This design was run with a modified .lib file in place of the original IHP SG13G2 PDK's. Gate delays, capacitances and power were changed (see the excerpt below), so these are not the results of the original IHP SG13G2. The PDK's .lef, .gds and wire RC files are unchanged.

===== config.mk =====
export PLATFORM = ihp-sg13g2
export DESIGN_NAME = elevator_scan_ctrl
export DESIGN_NICKNAME = d
export VERILOG_FILES = /design/src/rtl/elevator_pkg.sv /design/src/rtl/elevator_timer.sv /design/src/rtl/elevator_scan_ctrl.sv
export SDC_FILE = /design/constraint.sdc
export NUM_CORES = 1
export LEC_CHECK = 0
export ABC_AREA = 1
export BUFFER_PORTS_ARGS = -buffer_cell sg13g2_buf_2
export CAP_MARGIN = 10
export CORE_UTILIZATION = 31
export DETAILED_ROUTE_END_ITERATION = 6
export LIB_FILES = /design/modified/sg13g2_stdcell_typ_1p20V_25C.lib
export PLACE_DENSITY_LB_ADDON = 0.08
export SLEW_MARGIN = 0
export SYNTH_ARGS = -nofsm -noshare
export SYNTH_HDL_FRONTEND = slang
export SYNTH_HIERARCHICAL = 1
export SYNTH_SLANG_ARGS = --single-unit
export TNS_END_PERCENT = 50

===== constraint.sdc =====
create_clock -name clk -period 2.6 [get_ports clk]
set_clock_uncertainty 0.1 [all_clocks]
set_input_delay 0 -clock clk [delete_from_list [all_inputs] [get_ports clk]]
set_output_delay 0 -clock clk [all_outputs]
set_load 0.01 [all_outputs]

===== src/rtl/elevator_pkg.sv =====
// Shared types, default timing constants and direction-mask helpers for the
// SCAN elevator controller.
package elevator_pkg;

  typedef enum logic [1:0] {
    ST_IDLE = 2'd0,
    ST_MOVE = 2'd1,
    ST_DOOR = 2'd2
  } state_t;

  // Widest building the mask helpers have to cover.
  localparam int MAX_FLOORS = 16;

  // 1 s of travel per floor and 3 s of door dwell at 100 MHz.
  localparam int DEF_TRAVEL_CYCLES = 100_000_000;
  localparam int DEF_DOOR_CYCLES   = 300_000_000;

  // Mask of floors strictly above (up=1) or strictly below (up=0) fl.
  function automatic logic [MAX_FLOORS-1:0] side_mask(input logic [3:0] fl,
                                                      input logic       up);
    logic [MAX_FLOORS-1:0] all_ones;
    all_ones = '1;
    if (up) side_mask = all_ones << ({1'b0, fl} + 5'd1);
    else    side_mask = ~(all_ones << fl);
  endfunction

  // True when any pending call lies on the chosen side of fl.
  function automatic logic any_on_side(input logic [MAX_FLOORS-1:0] pend,
                                       input logic [3:0]            fl,
                                       input logic                  up);
    return |(pend & side_mask(fl, up));
  endfunction

endpackage


===== src/rtl/elevator_timer.sv =====
// Cycle counter running 0..LAST while enabled. Clear has priority and
// forces the count to 0; tc pulses on the enabled cycle that holds LAST,
// and the count reloads to 0 on the following edge.
module elevator_timer
  import elevator_pkg::*;
#(
  parameter int               CNT_W = 32,
  parameter logic [CNT_W-1:0] LAST  = '0
) (
  input  logic clk,
  input  logic reset,
  input  logic clr,
  input  logic en,
  output logic tc
);

  logic [CNT_W-1:0] count;

  assign tc = en && !clr && (count == LAST);

  // Count register: clear, reload at terminal count, otherwise increment.
  always_ff @(posedge clk or negedge reset) begin
    // NOTE: sequential state is assigned with <= so every register samples
    // pre-edge values; blocking = here would create order-dependent races.
    if (!reset)      count <= '0;
    else if (clr)    count <= '0;
    else if (en)     count <= tc ? '0 : count + CNT_W'(1);
  end

endmodule


===== src/rtl/elevator_scan_ctrl.sv =====
// SCAN-order elevator car controller. Latches floor calls, keeps travelling
// in the current direction while calls remain ahead, reverses through IDLE,
// and times travel and door dwell with two elevator_timer instances.
module elevator_scan_ctrl
  import elevator_pkg::*;
#(
  parameter int NUM_FLOORS    = 4,
  parameter int FLOOR_W       = 2,
  parameter int TRAVEL_CYCLES = DEF_TRAVEL_CYCLES,
  parameter int DOOR_CYCLES   = DEF_DOOR_CYCLES,
  parameter int CNT_W         = 32
) (
  input  logic                  clk,
  input  logic                  reset,
  input  logic [NUM_FLOORS-1:0] req,
  input  logic                  door_hold,
  output logic [FLOOR_W-1:0]    floor,
  output logic                  dir_up,
  output logic                  moving,
  output logic                  door_open,
  output logic                  arrive,
  output logic [NUM_FLOORS-1:0] pending
);

  state_t                  state, state_next;
  logic [FLOOR_W-1:0]      floor_next, floor_step;
  logic                    dir_next, arrive_next;
  logic [NUM_FLOORS-1:0]   pending_next;
  logic [MAX_FLOORS-1:0]   pend_ext;
  logic [3:0]              floor_idx, step_idx;
  logic                    here_pend, ahead_any, behind_any;
  logic                    at_end, arrival, new_here, ahead_new;
  logic                    req_here, travel_tc, door_tc, door_clr;

  // Decision terms, all based on registered pending.
  assign pend_ext   = MAX_FLOORS'(pending);
  assign floor_idx  = 4'(floor);
  assign step_idx   = 4'(floor_step);
  assign here_pend  = pending[floor];
  assign req_here   = req[floor];
  assign ahead_any  = any_on_side(pend_ext, floor_idx, dir_up);
  assign behind_any = any_on_side(pend_ext, floor_idx, !dir_up);

  // Neighbouring floor in the travel direction; at_end blocks stepping off
  // the shaft even though MOVE is only entered with calls ahead.
  assign at_end     = dir_up ? (floor == FLOOR_W'(NUM_FLOORS - 1)) : (floor == '0);
  assign floor_step = dir_up ? floor + FLOOR_W'(1) : floor - FLOOR_W'(1);
  assign arrival    = travel_tc && !at_end;
  // A call pressed at the arrival floor on the arrival edge counts as served.
  assign new_here   = pending[floor_step] | req[floor_step];
  assign ahead_new  = any_on_side(pend_ext, step_idx, dir_up);

  // Door dwell restarts while held or when the current floor is re-called.
  assign door_clr = (state != ST_DOOR) || door_hold || req_here;

  elevator_timer #(
    .CNT_W (CNT_W),
    .LAST  (CNT_W'(TRAVEL_CYCLES - 1))
  ) u_travel (
    .clk   (clk),
    .reset (reset),
    .clr   (state != ST_MOVE),
    .en    (state == ST_MOVE),
    .tc    (travel_tc)
  );

  elevator_timer #(
    .CNT_W (CNT_W),
    .LAST  (CNT_W'(DOOR_CYCLES - 1))
  ) u_door (
    .clk   (clk),
    .reset (reset),
    .clr   (door_clr),
    .en    (state == ST_DOOR),
    .tc    (door_tc)
  );

  // State register.
  always_ff @(posedge clk or negedge reset) begin
    if (!reset) state <= ST_IDLE;
    else        state <= state_next;
  end

  // Next-state logic: SCAN decisions in IDLE, arrival decisions in MOVE.
  always_comb begin
    // NOTE: every combinational output gets a default first so no path
    // leaves it unassigned, which would infer a latch.
    state_next = state;
    case (state)
      ST_IDLE: begin
        if (here_pend)                     state_next = ST_DOOR;
        else if (ahead_any || behind_any)  state_next = ST_MOVE;
      end
      ST_MOVE: begin
        if (arrival) begin
          if (new_here)       state_next = ST_DOOR;
          else if (ahead_new) state_next = ST_MOVE;
          else                state_next = ST_IDLE;
        end else if (travel_tc) begin
          state_next = ST_IDLE;
        end
      end
      ST_DOOR: begin
        if (door_tc) state_next = ST_IDLE;
      end
      default: state_next = ST_IDLE;
    endcase
  end

  // Datapath next values: call latching, floor stepping, direction flip.
  always_comb begin
    floor_next   = floor;
    dir_next     = dir_up;
    arrive_next  = 1'b0;
    pending_next = pending | req;
    case (state)
      ST_IDLE: begin
        if (here_pend)                      pending_next[floor] = 1'b0;
        else if (!ahead_any && behind_any)  dir_next = !dir_up;
      end
      ST_MOVE: begin
        if (arrival) begin
          floor_next  = floor_step;
          arrive_next = 1'b1;
          if (new_here) pending_next[floor_step] = 1'b0;
        end
      end
      ST_DOOR: begin
        // A call for the open floor restarts the dwell instead of latching.
        pending_next[floor] = pending[floor];
      end
      default: ;
    endcase
  end

  // Datapath registers.
  always_ff @(posedge clk or negedge reset) begin
    if (!reset) begin
      floor   <= '0;
      dir_up  <= 1'b1;
      arrive  <= 1'b0;
      pending <= '0;
    end else begin
      floor   <= floor_next;
      dir_up  <= dir_next;
      arrive  <= arrive_next;
      pending <= pending_next;
    end
  end

  // State-decoded outputs.
  always_comb begin
    moving    = (state == ST_MOVE);
    door_open = (state == ST_DOOR);
  end

endmodule

===== ihp-sg13g2_excerpts/config.mk =====
# Some lines of ihp-sg13g2/config.mk
# The design's config.mk overrides what is set with ?=.
export DONT_USE_CELLS += \
sg13g2_lgcp_1 \
sg13g2_sighold \
sg13g2_slgcp_1 \
sg13g2_dfrbp_2
export IO_PLACER_V ?= Metal2
export IO_PLACER_H ?= Metal3
export CORE_MARGIN ?= 17.5
export PLACE_DENSITY ?= 0.65
export MIN_ROUTING_LAYER    ?= Metal2
export MAX_ROUTING_LAYER    ?= Metal5

===== ihp-sg13g2_excerpts/tech.lef =====
# Some lines of ihp-sg13g2/lef/sg13g2_tech.lef
LAYER Metal2
  TYPE ROUTING ;
  DIRECTION VERTICAL ;
  PITCH 0.48 ;
  WIDTH 0.20 ;
END Metal2
LAYER Metal3
  TYPE ROUTING ;
  DIRECTION HORIZONTAL ;
  PITCH 0.42 ;
  WIDTH 0.20 ;
END Metal3
LAYER Metal4
  TYPE ROUTING ;
  DIRECTION VERTICAL ;
  PITCH 0.48 ;
  WIDTH 0.20 ;
END Metal4
LAYER Metal5
  TYPE ROUTING ;
  DIRECTION HORIZONTAL ;
  PITCH 0.42 ;
  WIDTH 0.20 ;
END Metal5
# Some lines of ihp-sg13g2/lef/sg13g2_stdcell.lef
SITE CoreSite
  CLASS CORE ;
  SIZE 0.48 BY 3.78 ;
END CoreSite

===== ihp-sg13g2_excerpts/setRC.tcl =====
# Some lines of ihp-sg13g2/setRC.tcl
# kohm/um and pF/um, for estimates until the routed wires are extracted.
set_layer_rc -layer Metal2 -resistance 2.53519E-03 -capacitance 1.69121E-04
set_layer_rc -layer Metal3 -resistance 1.54329E-03 -capacitance 1.82832E-04
set_layer_rc -layer Metal4 -resistance 6.31424E-04 -capacitance 1.66454E-04
set_layer_rc -layer Metal5 -resistance 6.84051E-04 -capacitance 8.57431E-05
set_wire_rc -signal -resistance 2.07259E-03 -capacitance 1.73072E-04
set_wire_rc -clock -resistance 2.48603E-03 -capacitance 1.44812E-04

===== ihp-sg13g2_excerpts/modified/cells.lib =====
/* modified .lib: these are not the original PDK's values */
/* An excerpt, not the whole library; the values are the modified ones that the flow read. It holds,
   for a selection of cell families, the type with the most instances after synthesis of the first
   run. It also covers part of the worst setup path after layout of the first run. Some of that
   path's arcs have their delay table, with only the index points near the path's slews and loads.
   Of an arc's conditions, only those that set its delay on the path are kept. The other tables are
   samples, cut to their first index points. Other cells, attributes and tables are omitted. */
/* /design/modified/sg13g2_stdcell_typ_1p20V_25C.lib (modified) */
library (sg13g2_stdcell_typ_1p20V_25C) {
  delay_model : table_lookup;
  capacitive_load_unit (1,pf);
  leakage_power_unit : "1pW";
  time_unit : "1ns";
  voltage_unit : "1V";
  nom_voltage : 1.2;
  power_lut_template (POWER_7x7ds1) {
    variable_1 : input_transition_time;
    variable_2 : total_output_net_capacitance;
  }
  lu_table_template (TIMING_DELAY_7x7ds1) {
    variable_1 : input_net_transition;
    variable_2 : total_output_net_capacitance;
  }
  power_lut_template (passive_POWER_7x1ds1) {
    variable_1 : input_transition_time;
  }
  cell (sg13g2_a21oi_1) {
    area : 9.072;
    cell_leakage_power : 76.6996;
    pin (Y) {
      direction : "output";
      function : "!((A1*A2)+B1)";
    }
    pin (A1) {
      direction : "input";
      capacitance : 0.00340573;
      rise_capacitance : 0.00337409;
      fall_capacitance : 0.00343737;
    }
    pin (A2) {
      direction : "input";
      capacitance : 0.00344592;
      rise_capacitance : 0.00349828;
      fall_capacitance : 0.00339357;
    }
    pin (B1) {
      direction : "input";
      capacitance : 0.00325247;
      rise_capacitance : 0.00333214;
      fall_capacitance : 0.0031728;
    }
  }
  cell (sg13g2_a221oi_1) {
    area : 14.5152;
    pin (Y) {
      direction : "output";
      function : "!((A1*A2)+(B1*B2)+C1)";
      timing () {
        related_pin : "C1";
        timing_sense : negative_unate;
        timing_type : combinational;
        when : "(!A1 * !A2 * B1 * !B2)";
        cell_rise (TIMING_DELAY_7x7ds1) {
          index_1 ("0.0186, 0.0966, 0.174");
          index_2 ("0.001, 0.0234, 0.039");
          values ( \
            "0.0389347, 0.145846, 0.218686", \
            "0.0571094, 0.166515, 0.239674", \
            "0.0699469, 0.187038, 0.260122" \
          );
        }
      }
    }
    pin (A1) {
      direction : "input";
      capacitance : 0.0033522;
      rise_capacitance : 0.00332361;
      fall_capacitance : 0.00338079;
    }
    pin (A2) {
      direction : "input";
      capacitance : 0.00339279;
      rise_capacitance : 0.00344736;
      fall_capacitance : 0.00333823;
    }
    pin (B1) {
      direction : "input";
      capacitance : 0.00330472;
      rise_capacitance : 0.00329532;
      fall_capacitance : 0.00331412;
    }
    pin (B2) {
      direction : "input";
      capacitance : 0.00341327;
      rise_capacitance : 0.00348633;
      fall_capacitance : 0.00334021;
    }
    pin (C1) {
      direction : "input";
      capacitance : 0.00322717;
      rise_capacitance : 0.00331471;
      fall_capacitance : 0.00313963;
    }
  }
  cell (sg13g2_and3_1) {
    area : 12.7008;
    cell_leakage_power : 115.863;
    pin (X) {
      direction : "output";
      function : "(A*B*C)";
      timing () {
        related_pin : "A";
        timing_sense : positive_unate;
        timing_type : combinational;
        cell_rise (TIMING_DELAY_7x7ds1) {
          index_1 ("0.0186, 0.0966");
          index_2 ("0.001, 0.0234");
          values ( \
            "0.0611323, 0.112545", \
            "0.082756, 0.134516" \
          );
        }
      }
    }
    pin (A) {
      direction : "input";
      capacitance : 0.00205393;
      rise_capacitance : 0.00204817;
      fall_capacitance : 0.00205969;
    }
    pin (B) {
      direction : "input";
      capacitance : 0.00203667;
      rise_capacitance : 0.00207079;
      fall_capacitance : 0.00200255;
    }
    pin (C) {
      direction : "input";
      capacitance : 0.00204321;
      rise_capacitance : 0.00208705;
      fall_capacitance : 0.00199936;
    }
  }
  cell (sg13g2_buf_1) {
    area : 7.2576;
    cell_leakage_power : 49.6426;
    pin (X) {
      direction : "output";
      function : "A";
      timing () {
        related_pin : "A";
        timing_sense : positive_unate;
        timing_type : combinational;
        cell_rise (TIMING_DELAY_7x7ds1) {
          index_1 ("0.0186, 0.0966");
          index_2 ("0.039, 0.0648");
          values ( \
            "0.120757, 0.175422", \
            "0.146585, 0.201164" \
          );
        }
      }
    }
    pin (A) {
      direction : "input";
      capacitance : 0.00219549;
      rise_capacitance : 0.00222395;
      fall_capacitance : 0.00216703;
    }
  }
  cell (sg13g2_dfrbpq_1) {
    area : 48.9888;
    cell_leakage_power : 403.308;
    pin (Q) {
      direction : "output";
      function : "IQ";
      timing () {
        related_pin : "CLK";
        timing_sense : non_unate;
        timing_type : rising_edge;
        cell_rise (TIMING_DELAY_7x7ds1) {
          index_1 ("0.0186, 0.0966");
          index_2 ("0.001, 0.0234, 0.039, 0.0648");
          values ( \
            "0.142244, 0.201616, 0.241034, 0.306435", \
            "0.176434, 0.236329, 0.275852, 0.340928" \
          );
        }
      }
    }
    pin (CLK) {
      direction : "input";
      capacitance : 0.00249271;
      rise_capacitance : 0.00267242;
      fall_capacitance : 0.00228306;
      internal_power () {
        rise_power (passive_POWER_7x1ds1) {
          index_1 ("0.0186, 0.0966");
          values ( \
            "0.0133666, 0.0128992" \
          );
        }
      }
    }
    pin (D) {
      direction : "input";
      capacitance : 0.00127766;
      rise_capacitance : 0.00126858;
      fall_capacitance : 0.00128675;
    }
    pin (RESET_B) {
      direction : "input";
      capacitance : 0.00457799;
      rise_capacitance : 0.00458693;
      fall_capacitance : 0.00457054;
    }
    ff (IQ,IQN) {
      clear : "RESET_B'";
      clocked_on : "CLK";
      next_state : "D";
    }
  }
  cell (sg13g2_inv_1) {
    area : 5.4432;
    cell_leakage_power : 29.6115;
    pin (Y) {
      direction : "output";
      function : "!(A)";
      timing () {
        related_pin : "A";
        timing_sense : negative_unate;
        timing_type : combinational;
        cell_rise (TIMING_DELAY_7x7ds1) {
          index_1 ("0.0186, 0.0966, 0.174");
          index_2 ("0.001, 0.0234");
          values ( \
            "0.0125445, 0.0517871", \
            "0.0242984, 0.0777012", \
            "0.0301702, 0.0982283" \
          );
        }
      }
      internal_power () {
        related_pin : "A";
        rise_power (POWER_7x7ds1) {
          index_1 ("0.0186, 0.0966, 0.174");
          index_2 ("0.001, 0.0234");
          values ( \
            "0.00109323, 0.00140582", \
            "0.0010929, 0.00123181", \
            "0.00122501, 0.00119171" \
          );
        }
      }
    }
    pin (A) {
      direction : "input";
      capacitance : 0.00260938;
      rise_capacitance : 0.00265647;
      fall_capacitance : 0.0025623;
    }
  }
  cell (sg13g2_nand2_1) {
    area : 7.2576;
    cell_leakage_power : 39.8103;
    pin (Y) {
      direction : "output";
      function : "!(A*B)";
      internal_power () {
        related_pin : "B";
        rise_power (POWER_7x7ds1) {
          index_1 ("0.0186, 0.0966");
          index_2 ("0.001, 0.0234");
          values ( \
            "0.00197569, 0.00212513", \
            "0.00182118, 0.00198725" \
          );
        }
      }
    }
    pin (A) {
      direction : "input";
      capacitance : 0.00314566;
      rise_capacitance : 0.00319113;
      fall_capacitance : 0.0031002;
    }
    pin (B) {
      direction : "input";
      capacitance : 0.00324615;
      rise_capacitance : 0.00337467;
      fall_capacitance : 0.00311762;
    }
  }
  cell (sg13g2_nand3b_1) {
    area : 12.7008;
    pin (Y) {
      direction : "output";
      function : "!(!A_N*B*C)";
      timing () {
        related_pin : "B";
        timing_sense : negative_unate;
        timing_type : combinational;
        cell_fall (TIMING_DELAY_7x7ds1) {
          index_1 ("0.0186, 0.0966");
          index_2 ("0.001, 0.0234, 0.039");
          values ( \
            "0.0337389, 0.115452, 0.171447", \
            "0.0486167, 0.135563, 0.191836" \
          );
        }
      }
    }
    pin (A_N) {
      direction : "input";
      capacitance : 0.00242259;
      rise_capacitance : 0.00245525;
      fall_capacitance : 0.00238992;
    }
    pin (B) {
      direction : "input";
      capacitance : 0.00324067;
      rise_capacitance : 0.00335588;
      fall_capacitance : 0.00312544;
    }
    pin (C) {
      direction : "input";
      capacitance : 0.00325893;
      rise_capacitance : 0.00339115;
      fall_capacitance : 0.0031267;
    }
  }
  cell (sg13g2_nor2_1) {
    area : 7.2576;
    cell_leakage_power : 62.1926;
    pin (Y) {
      direction : "output";
      function : "!(A+B)";
    }
    pin (A) {
      direction : "input";
      capacitance : 0.00246295;
      rise_capacitance : 0.00243987;
      fall_capacitance : 0.00248604;
    }
    pin (B) {
      direction : "input";
      capacitance : 0.00236444;
      rise_capacitance : 0.00242414;
      fall_capacitance : 0.00230473;
    }
  }
  cell (sg13g2_nor2b_1) {
    area : 9.072;
    pin (Y) {
      direction : "output";
      function : "!(A+!B_N)";
      timing () {
        related_pin : "A";
        timing_sense : negative_unate;
        timing_type : combinational;
        cell_fall (TIMING_DELAY_7x7ds1) {
          index_1 ("0.0186, 0.0966");
          index_2 ("0.001, 0.0234");
          values ( \
            "0.0133376, 0.0449646", \
            "0.0262783, 0.0730707" \
          );
        }
      }
    }
    pin (A) {
      direction : "input";
      capacitance : 0.00236802;
      rise_capacitance : 0.00242788;
      fall_capacitance : 0.00230816;
    }
    pin (B_N) {
      direction : "input";
      capacitance : 0.0018354;
      rise_capacitance : 0.00185987;
      fall_capacitance : 0.00181095;
    }
  }
  cell (sg13g2_o21ai_1) {
    area : 9.072;
    cell_leakage_power : 64.5864;
    pin (Y) {
      direction : "output";
      function : "!((A1+A2)*B1)";
      timing () {
        related_pin : "B1";
        timing_sense : negative_unate;
        timing_type : combinational;
        when : "(!A1 * A2)";
        cell_fall (TIMING_DELAY_7x7ds1) {
          index_1 ("0.0186, 0.0966, 0.174");
          index_2 ("0.001, 0.0234");
          values ( \
            "0.0201515, 0.0827779", \
            "0.0338703, 0.108837", \
            "0.0411553, 0.131114" \
          );
        }
      }
    }
    pin (A1) {
      direction : "input";
      capacitance : 0.00289953;
      rise_capacitance : 0.00297919;
      fall_capacitance : 0.00281987;
    }
    pin (A2) {
      direction : "input";
      capacitance : 0.00287292;
      rise_capacitance : 0.00303368;
      fall_capacitance : 0.00271215;
    }
    pin (B1) {
      direction : "input";
      capacitance : 0.00276028;
      rise_capacitance : 0.00283767;
      fall_capacitance : 0.00268289;
    }
  }
  cell (sg13g2_xnor2_1) {
    area : 14.5152;
    cell_leakage_power : 118.808;
    pin (Y) {
      direction : "output";
      function : "!(A^B)";
      timing () {
        related_pin : "A";
        timing_sense : non_unate;
        timing_type : combinational;
        cell_rise (TIMING_DELAY_7x7ds1) {
          index_1 ("0.0186, 0.0966, 0.174");
          index_2 ("0.001, 0.0234");
          values ( \
            "0.0407971, 0.139811", \
            "0.0614534, 0.163937", \
            "0.0742854, 0.184775" \
          );
        }
      }
    }
    pin (A) {
      direction : "input";
      capacitance : 0.00539692;
      rise_capacitance : 0.00542878;
      fall_capacitance : 0.00536506;
    }
    pin (B) {
      direction : "input";
      capacitance : 0.00488478;
      rise_capacitance : 0.00490523;
      fall_capacitance : 0.00486433;
    }
  }
}

Results with the modified .lib:
## Use of the excerpt's cells after synthesis of the first run

Cells by type:

| cell type | number | area (um2) |
|---|---|---|
| inv_1 | 88 | 479.0 |
| nand2_1 | 79 | 573.4 |
| dfrbpq_1 | 74 | 3,625.2 |
| nor2_1 | 66 | 479.0 |
| o21ai_1 | 45 | 408.2 |
| a21oi_1 | 27 | 244.9 |
| nor2b_1 | 8 | 72.6 |
| nand3b_1 | 5 | 63.5 |
| buf_1 | 5 | 36.3 |
| and3_1 | 3 | 38.1 |
| xnor2_1 | 2 | 29.0 |
| a221oi_1 | 1 | 14.5 |
| types not in the excerpt (16) | 163 | 1,732.5 |
| total | 566 | 7,796.2 |

## Cell delays on the worst setup path of the routed design of the first run

With extracted wires. A load is pins plus wire; the timer also models wire resistance, so a delay can differ from the table's value at that load.

- Kind: register to register
- Launch clock arrival: 0.2098 ns

Arc by arc:

| cell type | timing arc | transitions | wire delay to the input (ns) | input slew (ns) | fanout | load capacitance (pF) | arc delay (ns) | output arrival (ns) |
|---|---|---|---|---|---|---|---|---|
| dfrbpq_1 | CLK to Q | rise to rise | 0.0000 | 0.0190 | 6 | 0.0244 | 0.2043 | 0.4141 |
| buf_1 | A to X | rise to rise | 0.0002 | 0.0956 | 8 | 0.0423 | 0.1527 | 0.5670 |
| inv_1 | A to Y | rise to fall | 0.0006 | 0.1349 | 5 | 0.0212 | 0.0766 | 0.6442 |
| nand2_1 | A to Y | fall to rise | 0.0001 | 0.0613 | 4 | 0.0158 | 0.0507 | 0.6949 |
| nor2b_1 | A to Y | rise to fall | 0.0001 | 0.0560 | 1 | 0.0038 | 0.0243 | 0.7194 |
| a221oi_1 | C1 to Y | fall to rise | 0.0000 | 0.0158 | 1 | 0.0064 | 0.0638 | 0.7833 |
| nand3_1 | A to Y | rise to fall | 0.0001 | 0.0927 | 2 | 0.0103 | 0.0773 | 0.8606 |
| nor4_1 | A to Y | fall to rise | 0.0002 | 0.0689 | 1 | 0.0042 | 0.1038 | 0.9646 |
| nand3b_1 | B to Y | rise to fall | 0.0000 | 0.0803 | 1 | 0.0034 | 0.0546 | 1.0193 |
| nor4_1 | D to Y | fall to rise | 0.0000 | 0.0366 | 3 | 0.0127 | 0.1328 | 1.1522 |
| nor2_1 | B to Y | rise to fall | 0.0001 | 0.1597 | 2 | 0.0064 | 0.0461 | 1.1984 |
| inv_1 | A to Y | fall to rise | 0.0000 | 0.0312 | 2 | 0.0070 | 0.0255 | 1.2239 |
| nor2_1 | B to Y | rise to fall | 0.0000 | 0.0227 | 8 | 0.0432 | 0.0728 | 1.2968 |
| nor2b_1 | B_N to Y | fall to fall | 0.0008 | 0.0870 | 1 | 0.0038 | 0.0580 | 1.3556 |
| o21ai_1 | B1 to Y | fall to rise | 0.0000 | 0.0167 | 1 | 0.0035 | 0.0225 | 1.3781 |
| o21ai_1 | B1 to Y | rise to fall | 0.0000 | 0.0470 | 1 | 0.0018 | 0.0274 | 1.4055 |

- Arrival time: 1.4056 ns
- Data required time: 2.6071 ns
- Slack: 1.2016 ns

Results with the modified .lib:
==> metrics.md, run 1 <==
| Metric | Value |
|---|---|
| Largest net degree at the start of global routing | `17` |
| Setup WS pre-CTS | `1190 ps` |
| Synthesized cell area | `7800 um2` |
| Initial core utilization | `31.9%` |
| Antenna violations before repair | `0` |
| Clock buffer depth | `2` |
| XOR/XNOR share of the synthesized area | `0.372%` |
| Leakage power | `832 nW` |
| Drt initial violations | `155` |
| Max-cap violation count | `0` |
| Grt total ovfl | `0` |
| Syn-to-layout area delta | `14.3%` |
| Gpl congestion | `0.457` |
| CTS tree | `done` |
| Flop and latch count out of synthesis | `74` |
| Final wirelength | `14,500 um` |
| R2R setup slack | `1200 ps` |
| CP required | `2610 ps` |
| Pwr Total | `2.95 mW` |
| Crit path time final | `1400 ps` |
| Post-synthesis compound-gate area fraction | `9.89%` |
| Die height | `194 um` |
| Slew Viols, Final | `0` |
| Internal | `2.54 mW` |
| CTS sink count | `74` |
| Vias | `3,796` |
| Final HPWL DP | `11,100 um` |
| Ports | `17` |
| Net count, final | `632` |
| Switching share of power | `14.0%` |
| Layout Cells excl Fill | `629` |
| Post-DRT Antenna Nets | `0` |
| WP data arrival | `1410 ps` |
| Avg Cell Area, Syn | `13.8 um2` |
| Commonest non-fill, non-tap cell in the layout | `inv_1` |
| Root Driver | `buf_8` |
| Comb pwr share | `1.2%` |
| Bufs and invs on worst path | `3` |
| Synthesized instance count | `566` |
| Final Hold Viols | `0` |
| First drt pass iteration count | `4` |
| First-pass GRT wire length | `24,500 um` |
| Worst-Skew Late Latency | `210 ps` |
| Unrepaired setup endpoints after global routing | `false` |
| Ant diodes | `0` |
| Max-fanout violation count | `1` |
| Synth Net Count | `573` |
| Fmax | `0.715 GHz` |
| DRC errors left | `0` |
| WL per Instance | `23.1 um` |
| PostCTS Resize Cnt | `0` |
| Die area | `37,500 um2` |
| Dpl cells | `600` |
| Slew Limit Headroom | `89.5%` |
| Commonest cells after routing, fill and taps aside | `inv_1 (94), nand2_1 (79), dfrbpq_1 (74), nor2_1 (66), o21ai_1 (45)` |
| Clk pwr share | `35.8%` |
| Netlist cell types | `28` |
| Row Count | `41` |
| Clock slew at reported path FFs | `20 ps` |
| Worst path cell trace | `buf_1, inv_1, nand2_1, nor2b_1, a221oi_1, nand3_1, nor4_1, nand3b_1, nor4_1, nor2_1, inv_1, nor2_1, nor2b_1, o21ai_1, o21ai_1` |
| Post-Route Utilization | `36.4%` |
| Power Dens Cells | `331 nW/um2` |
| Setup Viol. Count Final | `0` |
| Peak supply drop | `4.02 mV` |
| Setup crit start kind | `flip-flop` |
| Port-buffer cells | `16` |
| Post-synthesis simple-gate area fraction | `35.0%` |
| Core ar. | `24,500 um2` |
| Status | `finished with violations` |
| Post-synthesis mux area share | `0%` |
| Failing checks | `fanout limit` |
| Die Wd | `194 um` |
| Main combinational cell family by area after synthesis | `simple AND/OR/NAND/NOR gates` |
| Inserted tap cell count | `0` |
| Share of cells above drive strength 1 | `13.2%` |
| CP Capture Type | `flip-flop` |
| Period utilisation layout | `53.8%` |
| Net switching power | `0.412 mW` |
| Total negative slack | `0 ps` |
| CP max stage cell | `dfrbpq_1` |
| Filler cells | `1,606` |
| Sequential Power Share | `63.0%` |
| Critical path's largest stage delay | `200 ps` |
| Hold Crit Class | `input port to flip-flop` |
| Synth Warn # | `5` |
| CP Max Fanout | `8` |
| Cell family with most CP delay | `simple AND/OR/NAND/NOR gates` |
| Routed vias/inst | `6.03` |
| GRT Total Usage | `5.67%` |
| H-tree levels | `4` |
| Total CTS buffers | `17` |
| Vias in the first global route | `4,010` |
| Slew @ Worst Pin | `264 ps` |
| Register area share after synthesis | `46.5%` |
| Post-route setup slack | `1200 ps` |
| Crit path kind | `flip-flop to flip-flop` |
[cells by family (layout without fill, tap and decap cells)]
logic type / count (synthesis) / in the layout
buffers and inverters: 104 / 167
flip-flops: 74 / 74
AND/OR/NAND/NOR: 304 / 304
AO/OA/AOI/OAI: 82 / 82
XOR/XNOR: 2 / 2
[power groups by stage]
stage,logic [mW],registers [mW],clock network [mW]
2_1_floorplan,0.00757,1.87,0
3_3_place_gp,0.0320,1.87,0
3_5_place_dp,0.0324,1.87,0
4_1_cts,0.0368,1.86,1.09
5_1_grt,0.0406,1.86,1.13
6_report,0.0350,1.86,1.06
[routing by layer]
layer | track usage (%) | routed length [um] | vias to the layer above
Metal5 | 0 | 0 | -
Metal4 | 0 | 174 | 0
Metal3 | 9.71 | 6810 | 39
Metal2 | 13.3 | 7550 | 1710
Metal1 | - | - | 2047
[what timing repair did]
action,in CTS,in global routing
endpoints found under the hold margin,15,0
hold buffers,6,0
setup buffers,0,0
[registers in the layout (all words and copies together) (netlist names)]
signal	cells
state	2
dir_up	1
arrive	1
u_door/count	32
u_travel/count	32
floor	2
pending	4
[per-stage QoR]
stage / area (um2) / hold slack, ps
6_report: 8910 / 121
5_1_grt: 8910 / 103
4_1_cts: 8910 / 99.4
3_5_place_dp: 8030 / 54.2
3_3_place_gp: 8030 / 52.9
2_1_floorplan: 7800 / -16.0
[synth_stat cells, drive strengths merged]
| cell | instances | area, um2 |
|---|---|---|
| a21o | 3 | 38.1 |
| a21oi | 27 | 245 |
| a221oi | 1 | 14.5 |
| a22oi | 6 | 65.1 |
| and2 | 1 | 9.07 |
| and3 | 3 | 38.1 |
| buf | 8 | 98.0 |
| dfrbpq | 74 | 3630 |
| inv | 96 | 548 |
| nand2 | 85 | 639 |
| nand2b | 6 | 54.4 |
| nand3 | 35 | 318 |
| nand3b | 5 | 63.5 |
| nand4 | 15 | 163 |
| nor2 | 85 | 686 |
| nor2b | 12 | 123 |
| nor3 | 46 | 512 |
| nor4 | 11 | 120 |
| o21ai | 45 | 408 |
| xnor2 | 2 | 29.0 |
[tightest hold or removal path, stage by stage]
cell and delay, ps:
dlygate4sd3_1 270, buf_2 70, o21ai_1 30, a22oi_1 40
[final cells by class]
class                      count  area, um2  share of cell area (%)
inverter                      96        548                    6.15
timing repair buffer          48        432                    4.85
multi-input combinational    388       3530                    39.6
clock buffer                  17        749                    8.41
clock inverter                 6       32.7                   0.366
sequential                    74       3630                    40.7
[worst paths after layout]
kind | from | cells past startpoint | endpoint
worst max register to register | floor[0] | 15 | u_door/count[23]
worst min register to register | u_door/count[4] | 2 | u_door/count[4]
max in group asynchronous | reset | 6 | u_travel/count[7]
worst max-delay path | floor[0] | 15 | u_door/count[23]
worst min-delay path | req[1] | 4 | pending[1]
min in group asynchronous | reset | 2 | u_door/count[18]
No activity file was read; power rests on OpenSTA's default activity.
==> run 2: changes to the inputs <==
Clock period 2.6 ns to 1.35 ns, I/O delays scaled along.
Results with the modified .lib:
==> metrics.md, run 2 (synthesis gave the netlist of run 1 again) <==
| Metric | Value |
|---|---|
| CP required | `1360 ps (was 2610 ps)` |
| Drt initial violations | `217 (was 155)` |
| Fmax | `0.784 GHz (was 0.715 GHz)` |
| DRC errors left | `0 (unchanged)` |
| CP Capture Type | `flip-flop (unchanged)` |
| Crit path kind | `flip-flop to flip-flop (unchanged)` |
| Hold Crit Class | `input port to flip-flop (unchanged)` |
| Filler cells | `1,607 (was 1,606)` |
| Worst-Skew Late Latency | `220 ps (was 210 ps)` |
| Grt total ovfl | `0 (unchanged)` |
| Commonest cells after routing, fill and taps aside | `inv_1 (93), nand2_1 (79), nor2_1 (66), dfrbpq_1 (65), o21ai_1 (45) (was inv_1 (94), nand2_1 (79), dfrbpq_1 (74), nor2_1 (66), o21ai_1 (45))` |
| Final Hold Viols | `0 (unchanged)` |
| Highest routed layer | `Metal4 (unchanged)` |
| Period utilisation layout | `94.4% (was 53.8%)` |
| Internal | `4.90 mW (was 2.54 mW)` |
| Clock slew at reported path FFs | `20 ps (about the same)` |
| Final wirelength | `14,700 um (was 14,500 um)` |
| Metal4 Wirelength | `133 um (was 174 um)` |
| Setup WS pre-CTS | `62.7 ps (was 1190 ps)` |
| Vias in the first global route | `3,974 (was 4,010)` |
| Vias | `3,840 (was 3,796)` |
| Setup crit start kind | `flip-flop (unchanged)` |
| Final HPWL DP | `11,400 um (was 11,100 um)` |
| Unrepaired setup endpoints after global routing | `true (was false)` |
| Ant diodes | `0 (unchanged)` |
| GRT Total Usage | `5.55% (was 5.67%)` |
| Status | `finished with violations (unchanged)` |
| Total CTS buffers | `17 (unchanged)` |
| Clk pwr share | `35.3% (was 35.8%)` |
| First-pass GRT wire length | `23,900 um (was 24,500 um)` |
| Dpl cells | `611 (was 600)` |
| Max-cap violation count | `0 (unchanged)` |
| WL per Instance | `22.7 um (was 23.1 um)` |
| Finished Cell Area | `9120 um2 (was 8910 um2)` |
| Metal3 WL | `6700 um (was 6810 um)` |
| Failing checks | `fanout limit (unchanged)` |
| Syn-to-layout area delta | `16.9% (was 14.3%)` |
| H-tree levels | `4 (unchanged)` |
| Slew Limit Headroom | `92.8% (was 89.5%)` |
| Clock buffer depth | `2 (unchanged)` |
| CTS tree | `done (unchanged)` |
| Ports | `17 (unchanged)` |
| Initial core utilization | `31.9% (unchanged)` |
| Max-fanout violation count | `1 (unchanged)` |
| Inserted tap cell count | `0 (unchanged)` |
| Routed vias/inst | `5.91 (was 6.03)` |
| Port-buffer cells | `16 (unchanged)` |
| Crit path time final | `1270 ps (was 1400 ps)` |
| Row Count | `41 (unchanged)` |
| Largest net degree at the start of global routing | `17 (unchanged)` |
| Power Dens Cells | `620 nW/um2 (was 331 nW/um2)` |
| CP max stage cell | `dfrbpq_2 (was dfrbpq_1)` |
| CTS sink count | `74 (unchanged)` |
| Metal2 wire length | `7910 um (was 7550 um)` |
| Post-route setup slack | `75.3 ps (was 1200 ps)` |
| Critical path's largest stage delay | `170 ps (was 200 ps)` |
| Post-Route Utilization | `37.2% (was 36.4%)` |
| Die area | `37,500 um2 (unchanged)` |
| Leakage power | `819 nW (was 832 nW)` |
| Gpl congestion | `0.441 (was 0.457)` |
| CP Max Fanout | `4 (was 8)` |
| Layout Cells excl Fill | `650 (was 629)` |
| Comb pwr share | `1.3% (was 1.2%)` |
| Commonest non-fill, non-tap cell in the layout | `inv_1 (unchanged)` |
| WP data arrival | `1280 ps (was 1410 ps)` |
| Slew @ Worst Pin | `179 ps (was 264 ps)` |
| Core ar. | `24,500 um2 (unchanged)` |
| Post-DRT Antenna Nets | `0 (unchanged)` |
| Crit path top cell by count | `nor3_2` |
| Largest registers | `u_door/count: 32 flops, u_travel/count: 32 flops, pending: 4 flops (unchanged)` |
| Placed cell area | `8130 um2 (was 8030 um2)` |
| Die Wd | `194 um (unchanged)` |
| Share of cells above drive strength 1 | `15.1% (was 13.2%)` |
| Antenna violations before repair | `0 (unchanged)` |
| Die height | `194 um (unchanged)` |
| Switching share of power | `13.3% (was 14.0%)` |
| Peak supply drop | `23.0 mV (was 4.02 mV)` |
| Net switching power | `0.753 mW (was 0.412 mW)` |
| Sequential Power Share | `63.4% (was 63.0%)` |
| Worst path cell trace | `nand2_1, nor3_2, nand4_1, nor3_2, nand3_1, nor3_2, nand4_1, nor3_2, nand4_1, nor3_2, nand2_2, nand2_1, nor2b_2 (was buf_1, inv_1, nand2_1, nor2b_1, a221oi_1, nand3_1, nor4_1, nand3b_1, nor4_1, nor2_1, inv_1, nor2_1, nor2b_1, o21ai_1, o21ai_1)` |
| Root Driver | `buf_8 (unchanged)` |
| Total negative slack | `0 ps (unchanged)` |
| Slew Viols, Final | `0 (unchanged)` |
| First drt pass iteration count | `4 (unchanged)` |
| Net count, final | `653 (was 632)` |
| Setup Viol. Count Final | `0 (unchanged)` |
run 2: metal layers:
layer / GRT usage [%] / vias up
Metal2: 13.5 / 1725
Metal5: 0 / -
Metal4: 0 / 0
Metal3: 9.09 / 33
Metal1: - / 2082
run 2: repair_timing:
item | CTS | global route
hold endpoints to repair | 18 | 0
endpoints found under the setup margin | 0 | 11
resized for setup | 0 | 12
hold buffers | 6 | 0
setup buffers | 0 | 10
run 2: final cells by class:
class                           count  area [um2]  share of cell area [%]
Sequential cell                    74        3640                    39.9
Multi-Input combinational cell    388        3540                    38.8
Clock buffer                       17         749                    8.22
Timing Repair Buffer               69         606                    6.65
Inverter                           96         550                    6.03
Clock inverter                      6        32.7                   0.358
run 2: stage by stage:
step	hold slack, ps	power, mW
detailed placement	48.3	3.67
floorplan	-16.0	3.62
finish	113	5.65
global route	102	5.81
CTS	95.7	5.71
global placement	48.6	3.67
run 2: worst paths after layout:
path                                   start  cells past startpoint                 end  slack, ps
max                        u_travel/count[0]                     13  u_travel/count[31]         80
min                                   req[3]                      4          pending[3]        110
max reg2reg                u_travel/count[0]                     13  u_travel/count[31]         80
min reg2reg                 u_door/count[29]                      2    u_door/count[29]        130
max in group asynchronous              reset                      4  u_travel/count[11]        640
min in group asynchronous              reset                      2    u_door/count[21]        160
run 2: power by group through the flow:
stage	combinational (mW)	sequential [mW]	clock, mW
2_1_floorplan	0.0145	3.61	0
3_3_place_gp	0.0669	3.60	0
3_5_place_dp	0.0677	3.60	0
4_1_cts	0.0756	3.58	2.05
5_1_grt	0.0838	3.58	2.15
6_report	0.0728	3.58	2.00
run 2: critical path: cells and delay by family (launching register included):
family / cells / cell delay (ps)
flops: 1 / 170
simple gates: 13 / 890
==> run 3: changes to the inputs <==
Settings changed: CTS_BUF_LIST set to sg13g2_buf_16, PLACE_DENSITY_LB_ADDON 0.08 to unset.
Clock period 1.35 ns to 1.05 ns, I/O delays scaled along.
Results with the modified .lib:
==> metrics.md, run 3 (synthesis gave the netlist of run 1 again) <==
| Metric | Value |
|---|---|
| Port-buffer cells | `16 (unchanged)` |
| Net switching power | `1.01 mW (was 0.753 mW)` |
| Die Wd | `194 um (unchanged)` |
| Row Count | `41 (unchanged)` |
| Clk pwr share | `36.2% (was 35.3%)` |
| DRC errors left | `0 (unchanged)` |
| WL per Instance | `19.2 um (was 22.7 um)` |
| Syn-to-layout area delta | `30.4% (was 16.9%)` |
| Status | `finished with violations (unchanged)` |
| Unrepaired setup endpoints after global routing | `true (unchanged)` |
| Ports | `17 (unchanged)` |
| Commonest cells after routing, fill and taps aside | `buf_1 (120), inv_1 (94), nand2_1 (72), dfrbpq_1 (67), nor2_1 (54) (was inv_1 (93), nand2_1 (79), nor2_1 (66), dfrbpq_1 (65), o21ai_1 (45))` |
| Inserted tap cell count | `0 (unchanged)` |
| Worst-Skew Late Latency | `160 ps (was 220 ps)` |
| CP Capture Type | `flip-flop (unchanged)` |
| Crit path kind | `flip-flop to flip-flop (unchanged)` |
| Vias | `4,279 (was 3,840)` |
| Period utilisation layout | `110% (was 94.4%)` |
| Commonest non-fill, non-tap cell in the layout | `buf_1 (was inv_1)` |
| Die area | `37,500 um2 (unchanged)` |
| WP data arrival | `1110 ps (was 1280 ps)` |
| Switching share of power | `13.6% (was 13.3%)` |
| CP Max Fanout | `4 (unchanged)` |
| Crit path time final | `1160 ps (was 1270 ps)` |
| Total CTS buffers | `17 (unchanged)` |
| Leakage power | `771 nW (was 819 nW)` |
| Largest registers | `u_door/count: 32 flops, u_travel/count: 32 flops, pending: 4 flops (unchanged)` |
| Setup crit start kind | `flip-flop (unchanged)` |
| Drt initial violations | `270 (was 217)` |
| Failing checks | `fanout limit, setup timing (was fanout limit)` |
| Dpl cells | `681 (was 611)` |
| CTS tree | `done (unchanged)` |
| Slew @ Worst Pin | `161 ps (was 179 ps)` |
| Filler cells | `1,524 (was 1,607)` |
| Finished Cell Area | `10,200 um2 (was 9120 um2)` |
| Setup Viol. Count Final | `24 (was 0)` |
| GRT Total Usage | `5.56% (was 5.55%)` |
| Sequential Power Share | `62.4% (was 63.4%)` |
| Clock buffer depth | `2 (unchanged)` |
| Power Dens Cells | `727 nW/um2 (was 620 nW/um2)` |
| Final wirelength | `14,600 um (was 14,700 um)` |
| First drt pass iteration count | `5 (was 4)` |
| Slew Limit Headroom | `93.6% (was 92.8%)` |
| Largest net degree at the start of global routing | `17 (unchanged)` |
| Routed vias/inst | `5.62 (was 5.91)` |
| Share of cells above drive strength 1 | `20.7% (was 15.1%)` |
| Final HPWL DP | `10,600 um (was 11,400 um)` |
| Vias in the first global route | `4,343 (was 3,974)` |
| Antenna violations before repair | `0 (unchanged)` |
| Net count, final | `757 (was 653)` |
| Initial core utilization | `31.9% (unchanged)` |
| CP required | `1000 ps (was 1360 ps)` |
| Fmax | `0.865 GHz (was 0.784 GHz)` |
| H-tree levels | `4 (unchanged)` |
| Max-cap violation count | `0 (unchanged)` |
| Comb pwr share | `1.4% (was 1.3%)` |
| Slew Viols, Final | `0 (unchanged)` |
| Max-fanout violation count | `1 (unchanged)` |
| Placed cell area | `8740 um2 (was 8130 um2)` |
| Grt total ovfl | `0 (unchanged)` |
| Post-route setup slack | `-106 ps (was 75.3 ps)` |
| Root Driver | `buf_16 (was buf_8)` |
| Peak supply drop | `27.0 mV (was 23.0 mV)` |
| Final Hold Viols | `0 (unchanged)` |
| Die height | `194 um (unchanged)` |
| Ant diodes | `0 (unchanged)` |
| Post-DRT Antenna Nets | `0 (unchanged)` |
| Hold Crit Class | `input port to flip-flop (unchanged)` |
| WHS | `1.36 ps (was 113 ps)` |
| Gpl congestion | `0.448 (was 0.441)` |
| Layout Cells excl Fill | `762 (was 650)` |
| CTS sink count | `74 (unchanged)` |
| Core ar. | `24,500 um2 (unchanged)` |
| Clock slew at reported path FFs | `20 ps (about the same)` |
| Pwr Total | `7.39 mW (was 5.65 mW)` |
| First-pass GRT wire length | `24,700 um (was 23,900 um)` |
| Internal | `6.38 mW (was 4.90 mW)` |
## run 3: final cells by class
type	count	area (um2)	share of cell area [%]
multi-input cells	388	3660	36.0
repair buffers	173	1450	14.3
flip-flops and latches	74	3640	35.8
clock buffers	17	771	7.59
clock inverters	14	76.2	0.750
inverters	96	566	5.57
## run 3: final timing paths
check                             startpoint                  to  slack [ps]  depth (start not counted)
setup / recovery           u_travel/count[0]  u_travel/count[31]        -110                         13
setup reg to reg           u_travel/count[0]  u_travel/count[31]        -110                         13
hold reg to reg             u_door/count[29]    u_door/count[29]         130                          2
min in group asynchronous              reset    u_door/count[10]         220                          2
max in group asynchronous              reset    u_door/count[27]         310                          4
hold / removal                     door_hold    u_door/count[29]           1                          5
## run 3: layer usage
| layer | up-vias | wire (um) | GRT usage [%] |
|---|---|---|---|
| Metal1 | 2301 | - | - |
| Metal2 | 1898 | 7970 | 13.6 |
| Metal3 | 80 | 6230 | 8.97 |
| Metal4 | 0 | 402 | 0.0949 |
| Metal5 | - | 0 | 0 |
## run 3: metrics by stage
stage	TNS, ps	worst slack (ps)	util (%)
6_report	-1130	-106	41.5
4_1_cts	-760	-82.1	40.7
2_1_floorplan	-504	-103	-
3_5_place_dp	-941	-98.6	35.7
3_3_place_gp	-596	-59.8	35.7
5_1_grt	-4430	-232	41.5
## run 3: worst max-delay path: stages (launching register included)
cell and delay (ps):
dfrbpq_2 170, nand2_2 30, nor3_2 60, nand4_1 100, nor3_2 50, nand3_1 70, nor3_2 50, nand4_1 80
nor3_2 60, nand4_1 80, nor3_2 90, nand2_2 40, nand2_2 20, nor2b_2 50
## run 3: power groups by stage
stage	clock network, mW	registers, mW	logic [mW]
finish	2.68	4.61	0.100
global route	2.86	4.61	0.114
CTS	2.74	4.61	0.100
detailed placement	0	4.64	0.0887
global placement	0	4.64	0.0875
floorplan	0	4.64	0.0190
## run 3: timing repair
item                                    4_1_cts  5_1_grt
gates resized for setup                      13       38
endpoints found under the hold margin         8        0
hold buffers                                  5        0
pin swaps                                    11       22
endpoints found under the setup margin       26       54
setup buffers                                34       25
